[src/rtl/pfxsum_serializer.sv]
// Buffers whole prefix-sum result vectors and streams them out one element per cycle
// over valid/ready, tagging each element with its index and a last flag.
module pfxsum_serializer #(
    parameter int INT_WIDTH = 32,
    parameter int V_LEN     = 16,
    parameter int DEPTH     = 2
) (
    input  logic                           clk,
    input  logic                           rst,
    input  logic                           valid_in,
    input  logic [V_LEN*INT_WIDTH-1:0]     ivec,
    output logic                           in_ready,
    output logic                           out_valid,
    input  logic                           out_ready,
    output logic [INT_WIDTH-1:0]           out_data,
    output logic [$clog2(V_LEN)-1:0]       out_idx,
    output logic                           out_last,
    output logic [$clog2(DEPTH):0]         vec_count,
    output logic                           overflow
);

    localparam int IDX_W = $clog2(V_LEN);
    localparam int PTR_W = (DEPTH > 1) ? $clog2(DEPTH) : 1;
    localparam int CNT_W = $clog2(DEPTH) + 1;
    localparam logic [IDX_W-1:0] LAST_IDX = IDX_W'(V_LEN - 1);

    typedef enum logic {IDLE, STREAM} state_t;

    state_t                       state;
    logic [V_LEN*INT_WIDTH-1:0]   mem [DEPTH];
    logic [PTR_W-1:0]             wr_ptr;
    logic [PTR_W-1:0]             rd_ptr;
    logic                         push;
    logic                         pop;
    logic [CNT_W-1:0]             cnt_next;
    logic [V_LEN*INT_WIDTH-1:0]   cur_vec;
    logic [INT_WIDTH-1:0]         elem [V_LEN];

    function automatic logic [PTR_W-1:0] ptr_inc(input logic [PTR_W-1:0] p);
        return (p == PTR_W'(DEPTH - 1)) ? '0 : p + PTR_W'(1);
    endfunction

    // Admission is purely count-based, so a same-cycle pop never raises in_ready.
    assign in_ready = (vec_count < CNT_W'(DEPTH));
    assign push     = valid_in && in_ready;
    assign pop      = (state == STREAM) && out_ready && (out_idx == LAST_IDX);
    assign cnt_next = vec_count + CNT_W'(push) - CNT_W'(pop);

    // Vector storage carries no reset; occupancy is tracked by the control state.
    always_ff @(posedge clk) begin
        if (push) begin
            mem[wr_ptr] <= ivec;
        end
    end

    assign cur_vec = mem[rd_ptr];

    for (genvar k = 0; k < V_LEN; k++) begin : g_unpack
        assign elem[k] = cur_vec[k*INT_WIDTH +: INT_WIDTH];
    end

    assign out_data = elem[out_idx];

    always_ff @(posedge clk) begin
        if (rst) begin
            state     <= IDLE;
            out_valid <= 1'b0;
            out_idx   <= '0;
            out_last  <= 1'b0;
            wr_ptr    <= '0;
            rd_ptr    <= '0;
            vec_count <= '0;
            overflow  <= 1'b0;
        end else begin
            if (valid_in && !in_ready) begin
                overflow <= 1'b1;
            end
            if (push) begin
                wr_ptr <= ptr_inc(wr_ptr);
            end
            vec_count <= cnt_next;

            case (state)
                IDLE: begin
                    if (vec_count != '0) begin
                        state     <= STREAM;
                        out_valid <= 1'b1;
                        out_idx   <= '0;
                        out_last  <= 1'b0;
                    end
                end
                STREAM: begin
                    if (out_ready) begin
                        if (out_idx == LAST_IDX) begin
                            // Next buffered vector (possibly pushed this cycle) follows without a bubble.
                            rd_ptr   <= ptr_inc(rd_ptr);
                            out_idx  <= '0;
                            out_last <= 1'b0;
                            if (cnt_next == '0) begin
                                state     <= IDLE;
                                out_valid <= 1'b0;
                            end
                        end else begin
                            out_idx  <= out_idx + IDX_W'(1);
                            out_last <= (out_idx == LAST_IDX - IDX_W'(1));
                        end
                    end
                end
                default: begin
                    state     <= IDLE;
                    out_valid <= 1'b0;
                end
            endcase
        end
    end

endmodule

[config.mk]
export PLATFORM = asap7
export DESIGN_NAME = pfxsum_serializer
export DESIGN_NICKNAME = d
export VERILOG_FILES = /design/src/rtl/pfxsum_serializer.sv
export SDC_FILE = /design/constraint.sdc
export NUM_CORES = 1
export LEC_CHECK = 0
export BUFFER_PORTS_ARGS = -buffer_cell BUFx2_ASAP7_75t_R
export CORE_MARGIN = 1
export CORE_UTILIZATION = 40
export CORNER = BC
export DETAILED_ROUTE_END_ITERATION = 8
export GPL_ROUTABILITY_DRIVEN = 0
export GPL_TIMING_DRIVEN = 0
export PLACE_DENSITY_LB_ADDON = 0.1
export SLEW_MARGIN = 15
export SYNTH_ARGS = -nofsm -noshare
export SYNTH_HDL_FRONTEND = slang
export SYNTH_SLANG_ARGS = --single-unit
[constraint.sdc]
# times in ps, capacitances in fF
create_clock -name clk -period 255 [get_ports clk]
set_input_delay 63.75 -clock clk [delete_from_list [all_inputs] [get_ports clk]]
set_output_delay 63.75 -clock clk [all_outputs]
set_load 0.5 [all_outputs]
==> results of run 1 <==
[worst reg2reg max path, stage delays in order, from the launching register on]
cell	delay, ps
DFFHQNx1	46
BUFx3	25
AND3x1	24
BUFx2	23
BUFx3	28
BUFx2	39
BUFx2	37
AO21x1	22
[cell type report]
cell class	count	area [sq um]	area share, %
flip-flops and latches	1037	302	36.8
repair buffers	1490	110	13.4
clock buffers	88	23.5	2.85
plain buffers	421	35.8	4.35
well taps	378	11.0	1.34
inverters	206	9.17	1.12
multi-input cells	3474	329	40.0
clock inverters	15	1.43	0.174
[cell families (layout without fill, tap and decap cells)]
| logic type | Yosys count | in the layout |
|---|---|---|
| AND/OR/NAND/NOR | 1795 | 1795 |
| AO/OA/AOI/OAI | 1675 | 1675 |
| flip-flops | 1037 | 1037 |
| buffers and inverters | 628 | 2220 |
| XOR/XNOR | 4 | 4 |
[cells in the final DEF (no fill, tap or decap), types with 2 or more instances in the layout]
cell / netlist / final
AND2x2: 140 / 139
AND2x4: 1 / 2
AND3x1: 8 / 8
AND4x1: 3 / 3
AO21x1: 1030 / 1030
AO221x1: 96 / 89
AO221x2: 0 / 7
AO33x2: 96 / 96
AOI21x1: 129 / 129
BUFx12: 0 / 12
BUFx12f: 1 / 11
BUFx16f: 0 / 52
BUFx2: 367 / 1753
BUFx24: 0 / 4
BUFx3: 33 / 107
BUFx4f: 9 / 28
BUFx6f: 12 / 27
BUFx8: 0 / 5
DFFHQNx1: 1037 / 1036
INVx1: 203 / 201
INVx2: 2 / 3
INVx3: 0 / 12
INVx5: 0 / 2
NAND2x1: 580 / 577
NAND2x2: 0 / 3
NOR2x1: 1029 / 1028
OA211x2: 192 / 192
OA21x2: 99 / 99
OA22x2: 32 / 32
OR3x1: 33 / 33
XNOR2x2: 4 / 4
[metrics by stage]
stage	worst slack [ps]	std cells	total power, mW
after floorplan	4.44	5139	14.1
after global placement	-80.5	6074	15.1
after detailed placement	-81.6	6074	15.1
after CTS	-149	7101	20.2
after global routing	-157	7109	20.7
final	-149	7109	20.2
[state kept, by name (all words and copies together) (netlist names), named ones only]
name,flops
mem,1024
out_idx,4
vec_count,2
out_last,1
out_valid,1
overflow,1
rd_ptr,1
state,1
wr_ptr,1
[layer usage]
metal  wire, microns  global-route usage (%)  vias to the layer above
M1                 -                       -                    20357
M2              8930                    33.8                    30429
M3             11200                    30.0                     3281
M4              2190                    3.46                      483
M5               770                    3.07                       20
M6                33                   0.176                        0
M7                 0                       0                        -
[path summary, 6_finish.rpt]
| path | start | endpoint | cells after the start |
|---|---|---|---|
| hold reg to reg | out_valid | out_valid | 1 |
| setup / recovery | out_idx[0] | out_data[16] | 8 |
| setup reg to reg | vec_count[1] | mem[0][288] | 7 |
| hold / removal | ivec[338] | mem[1][338] | 3 |
[report_power, final]
part / switching, mW / total, mW / internal [mW]
Sequential: 1.31 / 10.1 / 8.77
Combinational: 2.25 / 5.21 / 2.96
Clock: 2.30 / 4.93 / 2.63
Total: 5.86 / 20.2 / 14.4
[repair_timing]
item,CTS,global route
gates cloned,6,1
pin swaps,30,11
setup endpoints to repair,38,47
hold endpoints to repair,1027,8
gates resized for setup,152,27
setup buffers,8,3
hold buffers,911,5
==> reports/summary.log, run 1 <==
qor: timing.period_minus_slack 404 ps
qor: pwr.power_per_cell_area 24,600 mW/mm^2
qor: clock_network.cts_sinks 1,037
qor: floorplan.die-height 43.0 microns
qor: floorplan.die_area 0.00185 sq mm
qor: route.via_per_inst 7.68
qor: timing.fmaxAchievable 2.47 GHz
qor: critical_path.worst_setup_sp_type flip-flop
qor: route.drt_drc_violations_left 0
qor: yosys.synth_top_area_cell DFFHQNx1
qor: critical_path.timing.critical_path.arrival 341 ps
qor: clock_network.cts-htree-levels 2
qor: clock_network.cts_root_buf BUFx8
qor: placed_design.hpwlAfterDp 17.5 mm
qor: yosys.synth-simple-area-share 23.4%
qor: yosys.synth-xor-area-share 0.0954%
qor: timing.relSlewSlack 77.2%
qor: critical_path.crit_path_max_fanout 10
qor: critical_path.crit_path_cell_trace BUFx6f -> BUFx3 -> BUFx2 -> OA211x2 -> OA21x2 -> OA22x2 -> AO221x1 -> BUFx3
qor: route.dr.first_iter.drc_count 1,221
qor: yosys.dominantRegCellSynth DFFHQNx1
qor: route.route.detailed.wl_per_inst 3.25 microns
qor: critical_path.required_time_at_the_endpoint_of_the_critical_path 191 ps
qor: pwr.vdd.ir_drop.worst 8670 uV
qor: yosys.synth_most_common_cell DFFHQNx1
qor: timing.final.setup.tns -4522 ps
qor: yosys.combinational_family_with_the_most_area_after_synthesis compound AO/OA/AOI/OAI gates
qor: cells_and_area.fin_nets 7,203
qor: placed_design.dpl-instance-area 724 sq um
qor: critical_path.timing.reg2reg.setup_slack 0.7 ps
qor: yosys.synth_top_area_share 45.0%
qor: timing.finalMaxSlewViolations 0
qor: yosys.synth_area_leaders DFFHQNx1 45%, AO21x1 13%, NOR2x1 13%
qor: cells_and_area.area_growth 22.2%
qor: route.via_count 54.6k
qor: yosys.most_frequent_cells_after_synthesis 1,037 x DFFHQNx1, 1,030 x AO21x1, 1,029 x NOR2x1
qor: yosys.postSynthAreaPerCell 0.131 sq um
qor: status.outcome finished, violations left
qor: yosys.async_set_or_reset_flop_fraction_in_the_synthesized_netlist 0%
qor: yosys.yosys.area_share.adder 0%
qor: cells_and_area.n_antenna_cell 0
qor: timing.timing_hold_violations_final 0
qor: global_route.grt_first_pass_wirelength 31.9 mm
qor: global_route.grt_max_degree 24
qor: yosys.synth.cell_area 672 sq um
qor: yosys.synth_seq_area_share 45.0%
qor: timing.finalClockSkew 9.83 ps
qor: critical_path.max_stage_delay 48 ps
qor: timing.finalHoldWorstSlack 3.85 ps
qor: timing.final_min_period_over_clock_period 159%
qor: clock_network.tritoncts done
qor: route.wirelength 23.1 mm
qor: yosys.postSynthRegisterBits 1,037
qor: critical_path.end_kind output pin
qor: cells_and_area.layout.cell_area.non_filler 822 sq um
qor: global_route.grt_remaining_overflow 0
qor: critical_path.crit_type reg2out
qor: job.max_cap_viol_count 0
qor: timing.worst_pin_slew 72.8 ps
qor: clock_network.clk_pin_slew 14 ps
qor: route.drtAntennaViolNets 0
qor: clock_network.largest_buffer_count_on_any_clock_path 3
qor: yosys.netlist-cell-type-count 26
qor: floorplan.core.rowCount 151
qor: global_route.via_count_of_the_first_global_routing_pass 48.3k
qor: floorplan.count_of_boundary_i_o_pins 558
qor: worst_hold_path.min-delay-path-class in2reg
qor: yosys.synth_nets 5,655
qor: route.detail_route.first_pass.iterations 8
qor: cells_and_area.post_route_cells_drive_above_1_share 38.6%
qor: critical_path.path_delay_family compound AO/OA/AOI/OAI gates
qor: floorplan.fp.coreArea 0.00167 sq mm
qor: cells_and_area.finish.utilization 49.3%
qor: yosys.synth-compound-area-share 25.3%
qor: floorplan.die_w 43.0 microns
qor: status.violations_in_the_final_reports negative setup slack
qor: placed_design.port-buffer-count 557
qor: clock_network.numCtsBuffers 57
qor: critical_path.path_common_cell BUFx3
qor: timing.grt_setup_unrepaired yes
qor: global_route.global_route.usage.total 14.5%
qor: cells_and_area.fill_cells 9,068
qor: floorplan.initial_core_util 40.3%
qor: yosys.cell_count_after_synthesis 5,139
qor: critical_path.worstPathBufferInverterCount 4
qor: yosys.yosys_warnings 1
qor: pwr.power.static_leakage 512 nW
qor: timing.post-route-worst-setup-slack -149 ps
qor: clock_network.worst_skew_pair.late_latency 85 ps
qor: critical_path.critical_path.slowest_cell DFFHQNx2
qor: timing.timing.final.setup_violations 34
No activity file was read; power rests on OpenSTA's default activity.
==> run 2: changes to the inputs <==
- CTS_CLUSTER_DIAMETER: default -> 25
- SKIP_CTS_REPAIR_TIMING: default -> 1
==> run 2 against run 1 <==
The flow still finishes with violations (negative setup slack). Sequential power is essentially flat. Cell count down 1.6%. Count of clock-buffer cells in the layout unchanged. Critical path depth grew 1. Largest cell class unchanged. Worst hold slack got worse by 0.54 ps. First-iteration DRC count grew 0.41%. Critical path type unchanged. Largest power group unchanged.
==> reports/summary.log, run 2 (synthesis results as in run 1) <==
qor: critical_path.worst_r2r_startpoint vec_count[1]
qor: route.drtAntennaViolNets 0 [unchanged]
qor: timing.worst_pin_slew 73.4 ps [+0.558 ps]
qor: critical_path.worst-r2r-cell-count 7 [unchanged]
qor: cells_and_area.fill_cells 9,032 [-0.40%]
qor: route.dr.first_iter.drc_count 1,226 [+0.41%]
qor: global_route.grt_remaining_overflow 0 [unchanged]
qor: route.drt_drc_violations_left 0 [unchanged]
qor: timing.post-route-worst-setup-slack -148 ps [+1.50 ps]
qor: clock_network.cts-htree-levels 2 [unchanged]
qor: worst_hold_path.min-delay-path-class in2reg
qor: status.violations_in_the_final_reports negative setup slack
qor: floorplan.core.rowCount 151 [unchanged]
qor: floorplan.count_of_boundary_i_o_pins 558 [unchanged]
qor: cells_and_area.n_antenna_cell 0 [unchanged]
qor: placed_design.dpl_worst_slack -81.6 ps [unchanged]
qor: cells_and_area.finish.utilization 48.7% [-0.54 points]
qor: cells_and_area.final_common_cell BUFx2
qor: critical_path.crit_path_max_fanout 8 [-2]
qor: timing.timing_hold_violations_final 0 [unchanged]
qor: clock_network.clk_pin_slew 18 ps [+4 ps]
qor: pwr.vdd.ir_drop.worst 9110 uV [+5.0%]
qor: timing.relSlewSlack 77.1% [-0.17 points]
qor: cells_and_area.finish.cell_count_without_fillers 6,994 [-1.6%]
qor: placed_design.port-buffer-count 557 [unchanged]
qor: critical_path.end_kind output pin
qor: critical_path.crit_type reg2out
qor: timing.final.setup.tns -4560 ps [-37.8 ps]
qor: critical_path.worst_setup_sp_type flip-flop
qor: placed_design.hpwlAfterDp 17.5 mm [unchanged]
qor: clock_network.cts_root_buf BUFx8
qor: timing.period_minus_slack 403 ps [-1.50 ps]
qor: critical_path.critical_path.slowest_cell DFFHQNx1
qor: timing.grt_setup_unrepaired yes
qor: floorplan.die_area 0.00185 sq mm [unchanged]
qor: route.via_per_inst 7.72 [+0.62%]
qor: critical_path.crit_path_end out_data[3]
qor: worst_hold_path.min-delay-start ivec[219]
qor: timing.finalClockSkew 9.61 ps [-0.224 ps]
qor: clock_network.worst_skew_pair.late_latency 84 ps [about the same]
qor: critical_path.max_stage_delay 45 ps [-3 ps]
qor: critical_path.worstReg2RegEnd wr_ptr
qor: job.max_cap_viol_count 0 [unchanged]
qor: global_route.via_count_of_the_first_global_routing_pass 43.7k [-9.6%]
qor: clock_network.cts_sinks 1,037 [unchanged]
qor: timing.finalMaxSlewViolations 0 [unchanged]
qor: critical_path.required_time_at_the_endpoint_of_the_critical_path 191 ps [about the same]
qor: critical_path.path_common_cell BUFx12f
qor: worst_hold_path.whs_path_depth 3 [unchanged]
qor: route.route.detailed.wl_per_inst 3.29 microns [+1.4%]
qor: pwr.power.static_leakage 505 nW [-1.3%]
qor: critical_path.timing.critical_path.arrival 339 ps [about the same]
qor: floorplan.die_w 43.0 microns [unchanged]
qor: cells_and_area.largest_reg_flops 1,024 [unchanged]
qor: placed_design.dpl.cell_count 6,074 [unchanged]
qor: status.outcome finished, violations left
qor: pwr.power_per_cell_area 24,800 mW/mm^2 [+0.83%]
qor: critical_path.timing.reg2reg.setup_slack 3 ps [+3 ps]
qor: route.via_count 54.0k [-1.0%]
qor: pwr.totalPowerFinal 20.2 mW [-0.28%]
qor: clock_network.tritoncts done
qor: cells_and_area.area_growth 20.9%
qor: global_route.global_route.usage.total 14.1% [-0.40 points]
qor: floorplan.initial_core_util 40.3% [unchanged]
qor: floorplan.die-height 43.0 microns [unchanged]
qor: cells_and_area.top_regs mem x1024, out_idx x4, vec_count x2
qor: clock_network.numCtsBuffers 57 [unchanged]
qor: route.wirelength 23.0 mm [-0.28%]
qor: cells_and_area.most_flop_heavy_register mem
qor: route.detail_route.first_pass.iterations 7 [-1]
qor: floorplan.fp.coreArea 0.00167 sq mm [unchanged]
qor: timing.finalHoldWorstSlack 3.32 ps [-0.536 ps]
qor: timing.timing.final.setup_violations 34 [unchanged]
qor: critical_path.crit_path_cell_trace BUFx6f -> BUFx12f -> BUFx12f -> BUFx12f -> NAND2x1 -> AO33x2 -> OA21x2 -> AO221x2 -> BUFx3
qor: cells_and_area.mostFrequentLayoutCells 1,653 x BUFx2, 1,036 x DFFHQNx1, 1,030 x AO21x1, 1,028 x NOR2x1, 578 x NAND2x1
qor: placed_design.dpl-instance-area 724 sq um [unchanged]
qor: global_route.grt_max_degree 24 [unchanged]
qor: global_route.grt_first_pass_wirelength 30.6 mm [-4.2%]
qor: clock_network.largest_buffer_count_on_any_clock_path 3 [unchanged]
qor: timing.fmaxAchievable 2.48 GHz [+0.37%]
qor: cells_and_area.layout.cell_area.non_filler 813 sq um [-1.1%]
qor: timing.final_min_period_over_clock_period 158% [-0.59 points]
qor: cells_and_area.fin_nets 7,088 [-1.6%]
qor: cells_and_area.post_route_cells_drive_above_1_share 37.4% [-1.2 points]
## run 2: changes by cell type in the layout (fill, tap and decap cells not counted), sizes merged
| cell | before | now |
|---|---|---|
| BUF | 1999 | 1884 |
## run 2: area by class of cell
type | instances | area (sq um) | share of cell area (%)
timing repair buffer | 1375 | 101 | 12.4
tap | 378 | 11.0 | 1.36
inverter | 206 | 9.17 | 1.13
clock buffer | 88 | 23.5 | 2.89
multi-input combinational | 3474 | 328 | 40.4
sequential | 1037 | 302 | 37.2
buffer | 421 | 36.1 | 4.44
clock inverter | 15 | 1.43 | 0.176
## run 2: report_power, final
part	internal, mW	switching, mW	total (mW)
sequential	8.77	1.31	10.1
combinational	2.92	2.24	5.17
clock	2.63	2.30	4.93
## run 2: critical path, delay by kind of cell (launching register included)
kind,cells,cell delay [ps]
AO/OA/AOI/OAI,3,80
buffers and inverters,5,91
AND/OR/NAND/NOR,1,7
flip-flops,1,45
## run 2: how the worst min path moves through the flow
| stage | to | slack (ps) |
|---|---|---|
| final | mem[0][219] | 3 |
| after global routing | mem[0][83] | -0.7 |
| after CTS | mem[0][499] | -22 |
| after detailed placement | out_valid | 37 |
| after global placement | out_valid | 37 |
| after floorplan | out_valid | 35 |
## run 2: metal layers
layer / track usage (%) / wire (microns)
M2: 33.0 / 8950
M3: 28.4 / 11100
M4: 3.62 / 2160
M5: 3.63 / 743
M6: 0.176 / 32
M7: 0 / 0
==> run 3: changes to the inputs <==
--- a/config.mk
+++ b/config.mk
@@ -10,5 +10,5 @@
 export CORE_UTILIZATION = 40
 export CORNER = BC
-export CTS_CLUSTER_DIAMETER = 25
+export CTS_CLUSTER_DIAMETER = 30
 export DETAILED_ROUTE_END_ITERATION = 8
 export GPL_ROUTABILITY_DRIVEN = 0
==> constraint.sdc (replaced) <==
# times in ps, capacitances in fF
create_clock -name clk -period 255 [get_ports clk]
set_input_delay 51 -clock clk [delete_from_list [all_inputs] [get_ports clk]]
set_output_delay 51 -clock clk [all_outputs]
set_load 0.5 [all_outputs]
==> run 3 against run 2 <==
The run ends with negative hold slack, negative setup slack unresolved. Sequential cell count unchanged. Worst hold slack got worse by 22 ps. Via count rose by 3.8%. Count of clock-buffer cells in the layout did not move. Die area stayed put. Wire length is 1.3% higher. Register-to-register slack got worse by 9 ps. Cell count up 6.3%.
==> reports/summary.log, run 3 (synthesis results as in run 1) <==
qor: cells_and_area.post_route_cells_drive_above_1_share 41.3% [+3.9 points]
qor: critical_path.end_kind output pin
qor: global_route.global_route.usage.total 14.1% [unchanged]
qor: pwr.p_clk_share 24.0% [-0.4 points]
qor: timing.finalClockSkew 8.94 ps [-0.667 ps]
qor: critical_path.worst_r2r_startpoint vec_count[1]
qor: cells_and_area.n_antenna_cell 0 [unchanged]
qor: timing.timing_hold_violations_final 237 [+237]
qor: floorplan.die_area 0.00185 sq mm [unchanged]
qor: timing.final.setup.tns -4354 ps [+206 ps]
qor: cells_and_area.finish.cell_count_without_fillers 7,435 [+6.3%]
qor: pwr.net-switching-power 5.93 mW [+1.5%]
qor: critical_path.worst-r2r-cell-count 7 [unchanged]
qor: pwr.power.static_leakage 524 nW [+3.7%]
qor: critical_path.crit_path_end out_data[19]
qor: pwr.sequentialPowerShare 49.2% [-0.8 points]
qor: clock_network.cts_sinks 1,037 [unchanged]
qor: critical_path.crit_path_max_fanout 10 [+2]
qor: pwr.relative_contribution_of_combinational_cells_to_total_power 26.8% [+1.2 points]
qor: critical_path.required_time_at_the_endpoint_of_the_critical_path 204 ps [+13 ps]
qor: status.violations_in_the_final_reports negative hold slack, negative setup slack
qor: timing.period_minus_slack 391 ps [-11.6 ps]
qor: route.dr.first_iter.drc_count 1,171 [-4.5%]
qor: cells_and_area.seq_area 302 sq um [unchanged]
qor: critical_path.worst_setup_sp_type flip-flop
qor: route.detail_route.first_pass.iterations 4 [-3]
qor: route.drtAntennaViolNets 0 [unchanged]
qor: critical_path.crit_path_cell_trace BUFx6f -> BUFx6f -> BUFx2 -> OA211x2 -> OA21x2 -> OA22x2 -> AO221x1 -> BUFx2
qor: global_route.via_count_of_the_first_global_routing_pass 43.7k [unchanged]
qor: worst_hold_path.min-delay-path-class in2reg
qor: cells_and_area.area_growth 25.7%
qor: cells_and_area.area_used_by_multi_input_combinational_logic 328 sq um [unchanged]
qor: placed_design.hpwlAfterDp 17.5 mm [unchanged]
qor: clock_network.worst_skew_pair.late_latency 85 ps [about the same]
qor: cells_and_area.most_flop_heavy_register mem
qor: cells_and_area.mostFrequentLayoutCells 2,093 x BUFx2, 1,036 x DFFHQNx1, 1,030 x AO21x1, 1,028 x NOR2x1, 578 x NAND2x1
qor: timing.relSlewSlack 76.9% [-0.12 points]
qor: global_route.grt_first_pass_wirelength 30.6 mm [unchanged]
qor: timing.final_min_period_over_clock_period 153% [-4.6 points]
qor: cells_and_area.final_common_cell BUFx2
qor: route.route.detailed.wl_per_inst 3.14 microns [-4.8%]
qor: cells_and_area.top_regs mem x1024, out_idx x4, vec_count x2
qor: pwr.switching_share 28.9% [-0.047 points]
qor: clock_network.largest_buffer_count_on_any_clock_path 3 [unchanged]
qor: timing.grt_setup_unrepaired yes
qor: pwr.power_per_cell_area 24,300 mW/mm^2 [-2.2%]
qor: critical_path.worstPathBufferInverterCount 4 [-1]
qor: job.max_cap_viol_count 0 [unchanged]
qor: critical_path.critical_path.slowest_cell DFFHQNx1
qor: floorplan.core.rowCount 151 [unchanged]
qor: clock_network.clk_pin_slew 14 ps [-4 ps]
qor: global_route.grt_remaining_overflow 0 [unchanged]
qor: placed_design.dpl.cell_count 6,074 [unchanged]
qor: critical_path.timing.reg2reg.setup_slack -5 ps [-9 ps]
qor: clock_network.numCtsBuffers 57 [unchanged]
qor: placed_design.port-buffer-count 557 [unchanged]
qor: floorplan.die-height 43.0 microns [unchanged]
qor: pwr.internal_power 14.6 mW [+1.7%]
qor: floorplan.count_of_boundary_i_o_pins 558 [unchanged]
qor: timing.fmaxAchievable 2.56 GHz [+3.0%]
qor: timing.worst_pin_slew 73.8 ps [+0.385 ps]
qor: placed_design.dpl_worst_slack -68.9 ps [+12.8 ps]
qor: route.via_count 56.1k [+3.8%]
qor: cells_and_area.finish.utilization 50.6% [+1.9 points]
qor: timing.post-route-worst-setup-slack -136 ps [+11.6 ps]
qor: route.drt_drc_violations_left 0 [unchanged]
qor: cells_and_area.largest_reg_flops 1,024 [unchanged]
qor: timing.finalHoldWorstSlack -18.7 ps [-22.0 ps]
qor: floorplan.initial_core_util 40.3% [unchanged]
qor: critical_path.cp.depth 8 [-1]
qor: cells_and_area.fill_cells 9,157 [+1.4%]
qor: critical_path.timing.critical_path.arrival 340 ps [about the same]
qor: critical_path.crit_type reg2out
qor: critical_path.path_delay_family compound AO/OA/AOI/OAI gates
qor: route.wirelength 23.3 mm [+1.3%]
qor: clock_network.cts_root_buf BUFx8
qor: critical_path.worstReg2RegEnd mem[1][255]
qor: global_route.grt_max_degree 24 [unchanged]
qor: clock_network.tritoncts done
qor: cells_and_area.fin_nets 7,529 [+6.2%]
qor: floorplan.die_w 43.0 microns [unchanged]
qor: critical_path.max_stage_delay 44 ps [about the same]
qor: floorplan.fp.coreArea 0.00167 sq mm [unchanged]
qor: timing.finalMaxSlewViolations 0 [unchanged]
qor: pwr.vdd.ir_drop.worst 9090 uV [-0.17%]
qor: clock_network.cts-htree-levels 2 [unchanged]
qor: timing.timing.final.setup_violations 145 [+330%]
qor: route.via_per_inst 7.54 [-2.4%]
qor: status.outcome finished, violations left
[run 3: changes by cell type in the layout (fill, tap and decap cells not counted)]
cell	delta
BUFx4f	+1
BUFx2	+440
[run 3: power by group through the flow]
stage | Clock (mW) | Sequential (mW) | Combinational [mW]
2_1_floorplan | 0 | 10.2 | 3.96
3_3_place_gp | 0 | 10.3 | 4.82
3_5_place_dp | 0 | 10.3 | 4.84
4_1_cts | 4.95 | 10.1 | 4.86
5_1_grt | 5.12 | 10.2 | 5.72
6_report | 4.93 | 10.1 | 5.50
[run 3: cell type report]
type / count / area share (%)
Clock buffer: 88 / 2.78
Tap cell: 378 / 1.30
Inverter: 206 / 1.09
Multi-Input combinational cell: 3474 / 38.9
Timing Repair Buffer: 1816 / 15.7
Clock inverter: 15 / 0.169
Sequential cell: 1037 / 35.8
Buffer: 421 / 4.28
[run 3: worst min-delay path by stage]
| stage | to | slack (ps) | cells past startpoint | from |
|---|---|---|---|---|
| 4_1_cts | mem[0][499] | -35 | 2 | ivec[499] |
| 6_report | mem[0][380] | -19 | 2 | ivec[380] |
| 5_1_grt | mem[0][383] | -23 | 2 | ivec[383] |
| 2_1_floorplan | out_valid | 35 | 1 | out_valid |
| 3_5_place_dp | out_valid | 37 | 1 | out_valid |
| 3_3_place_gp | out_valid | 37 | 1 | out_valid |
[run 3: stage by stage]
step | power [mW] | area (sq um) | hold slack, ps
2_1_floorplan | 14.1 | 672 | 35.2
3_3_place_gp | 15.1 | 724 | 37.0
3_5_place_dp | 15.1 | 724 | 36.6
4_1_cts | 19.9 | 749 | -35.0
5_1_grt | 21.0 | 845 | -23.1
6_report | 20.5 | 845 | -18.7
[run 3: layer usage]
layer,vias up,track usage [%],wire (microns)
M3,3392,28.4,11400
M7,-,0,0
M1,21009,-,-
M2,31173,33.0,8990
M4,464,3.62,2160
M6,0,0.176,35
M5,18,3.63,704
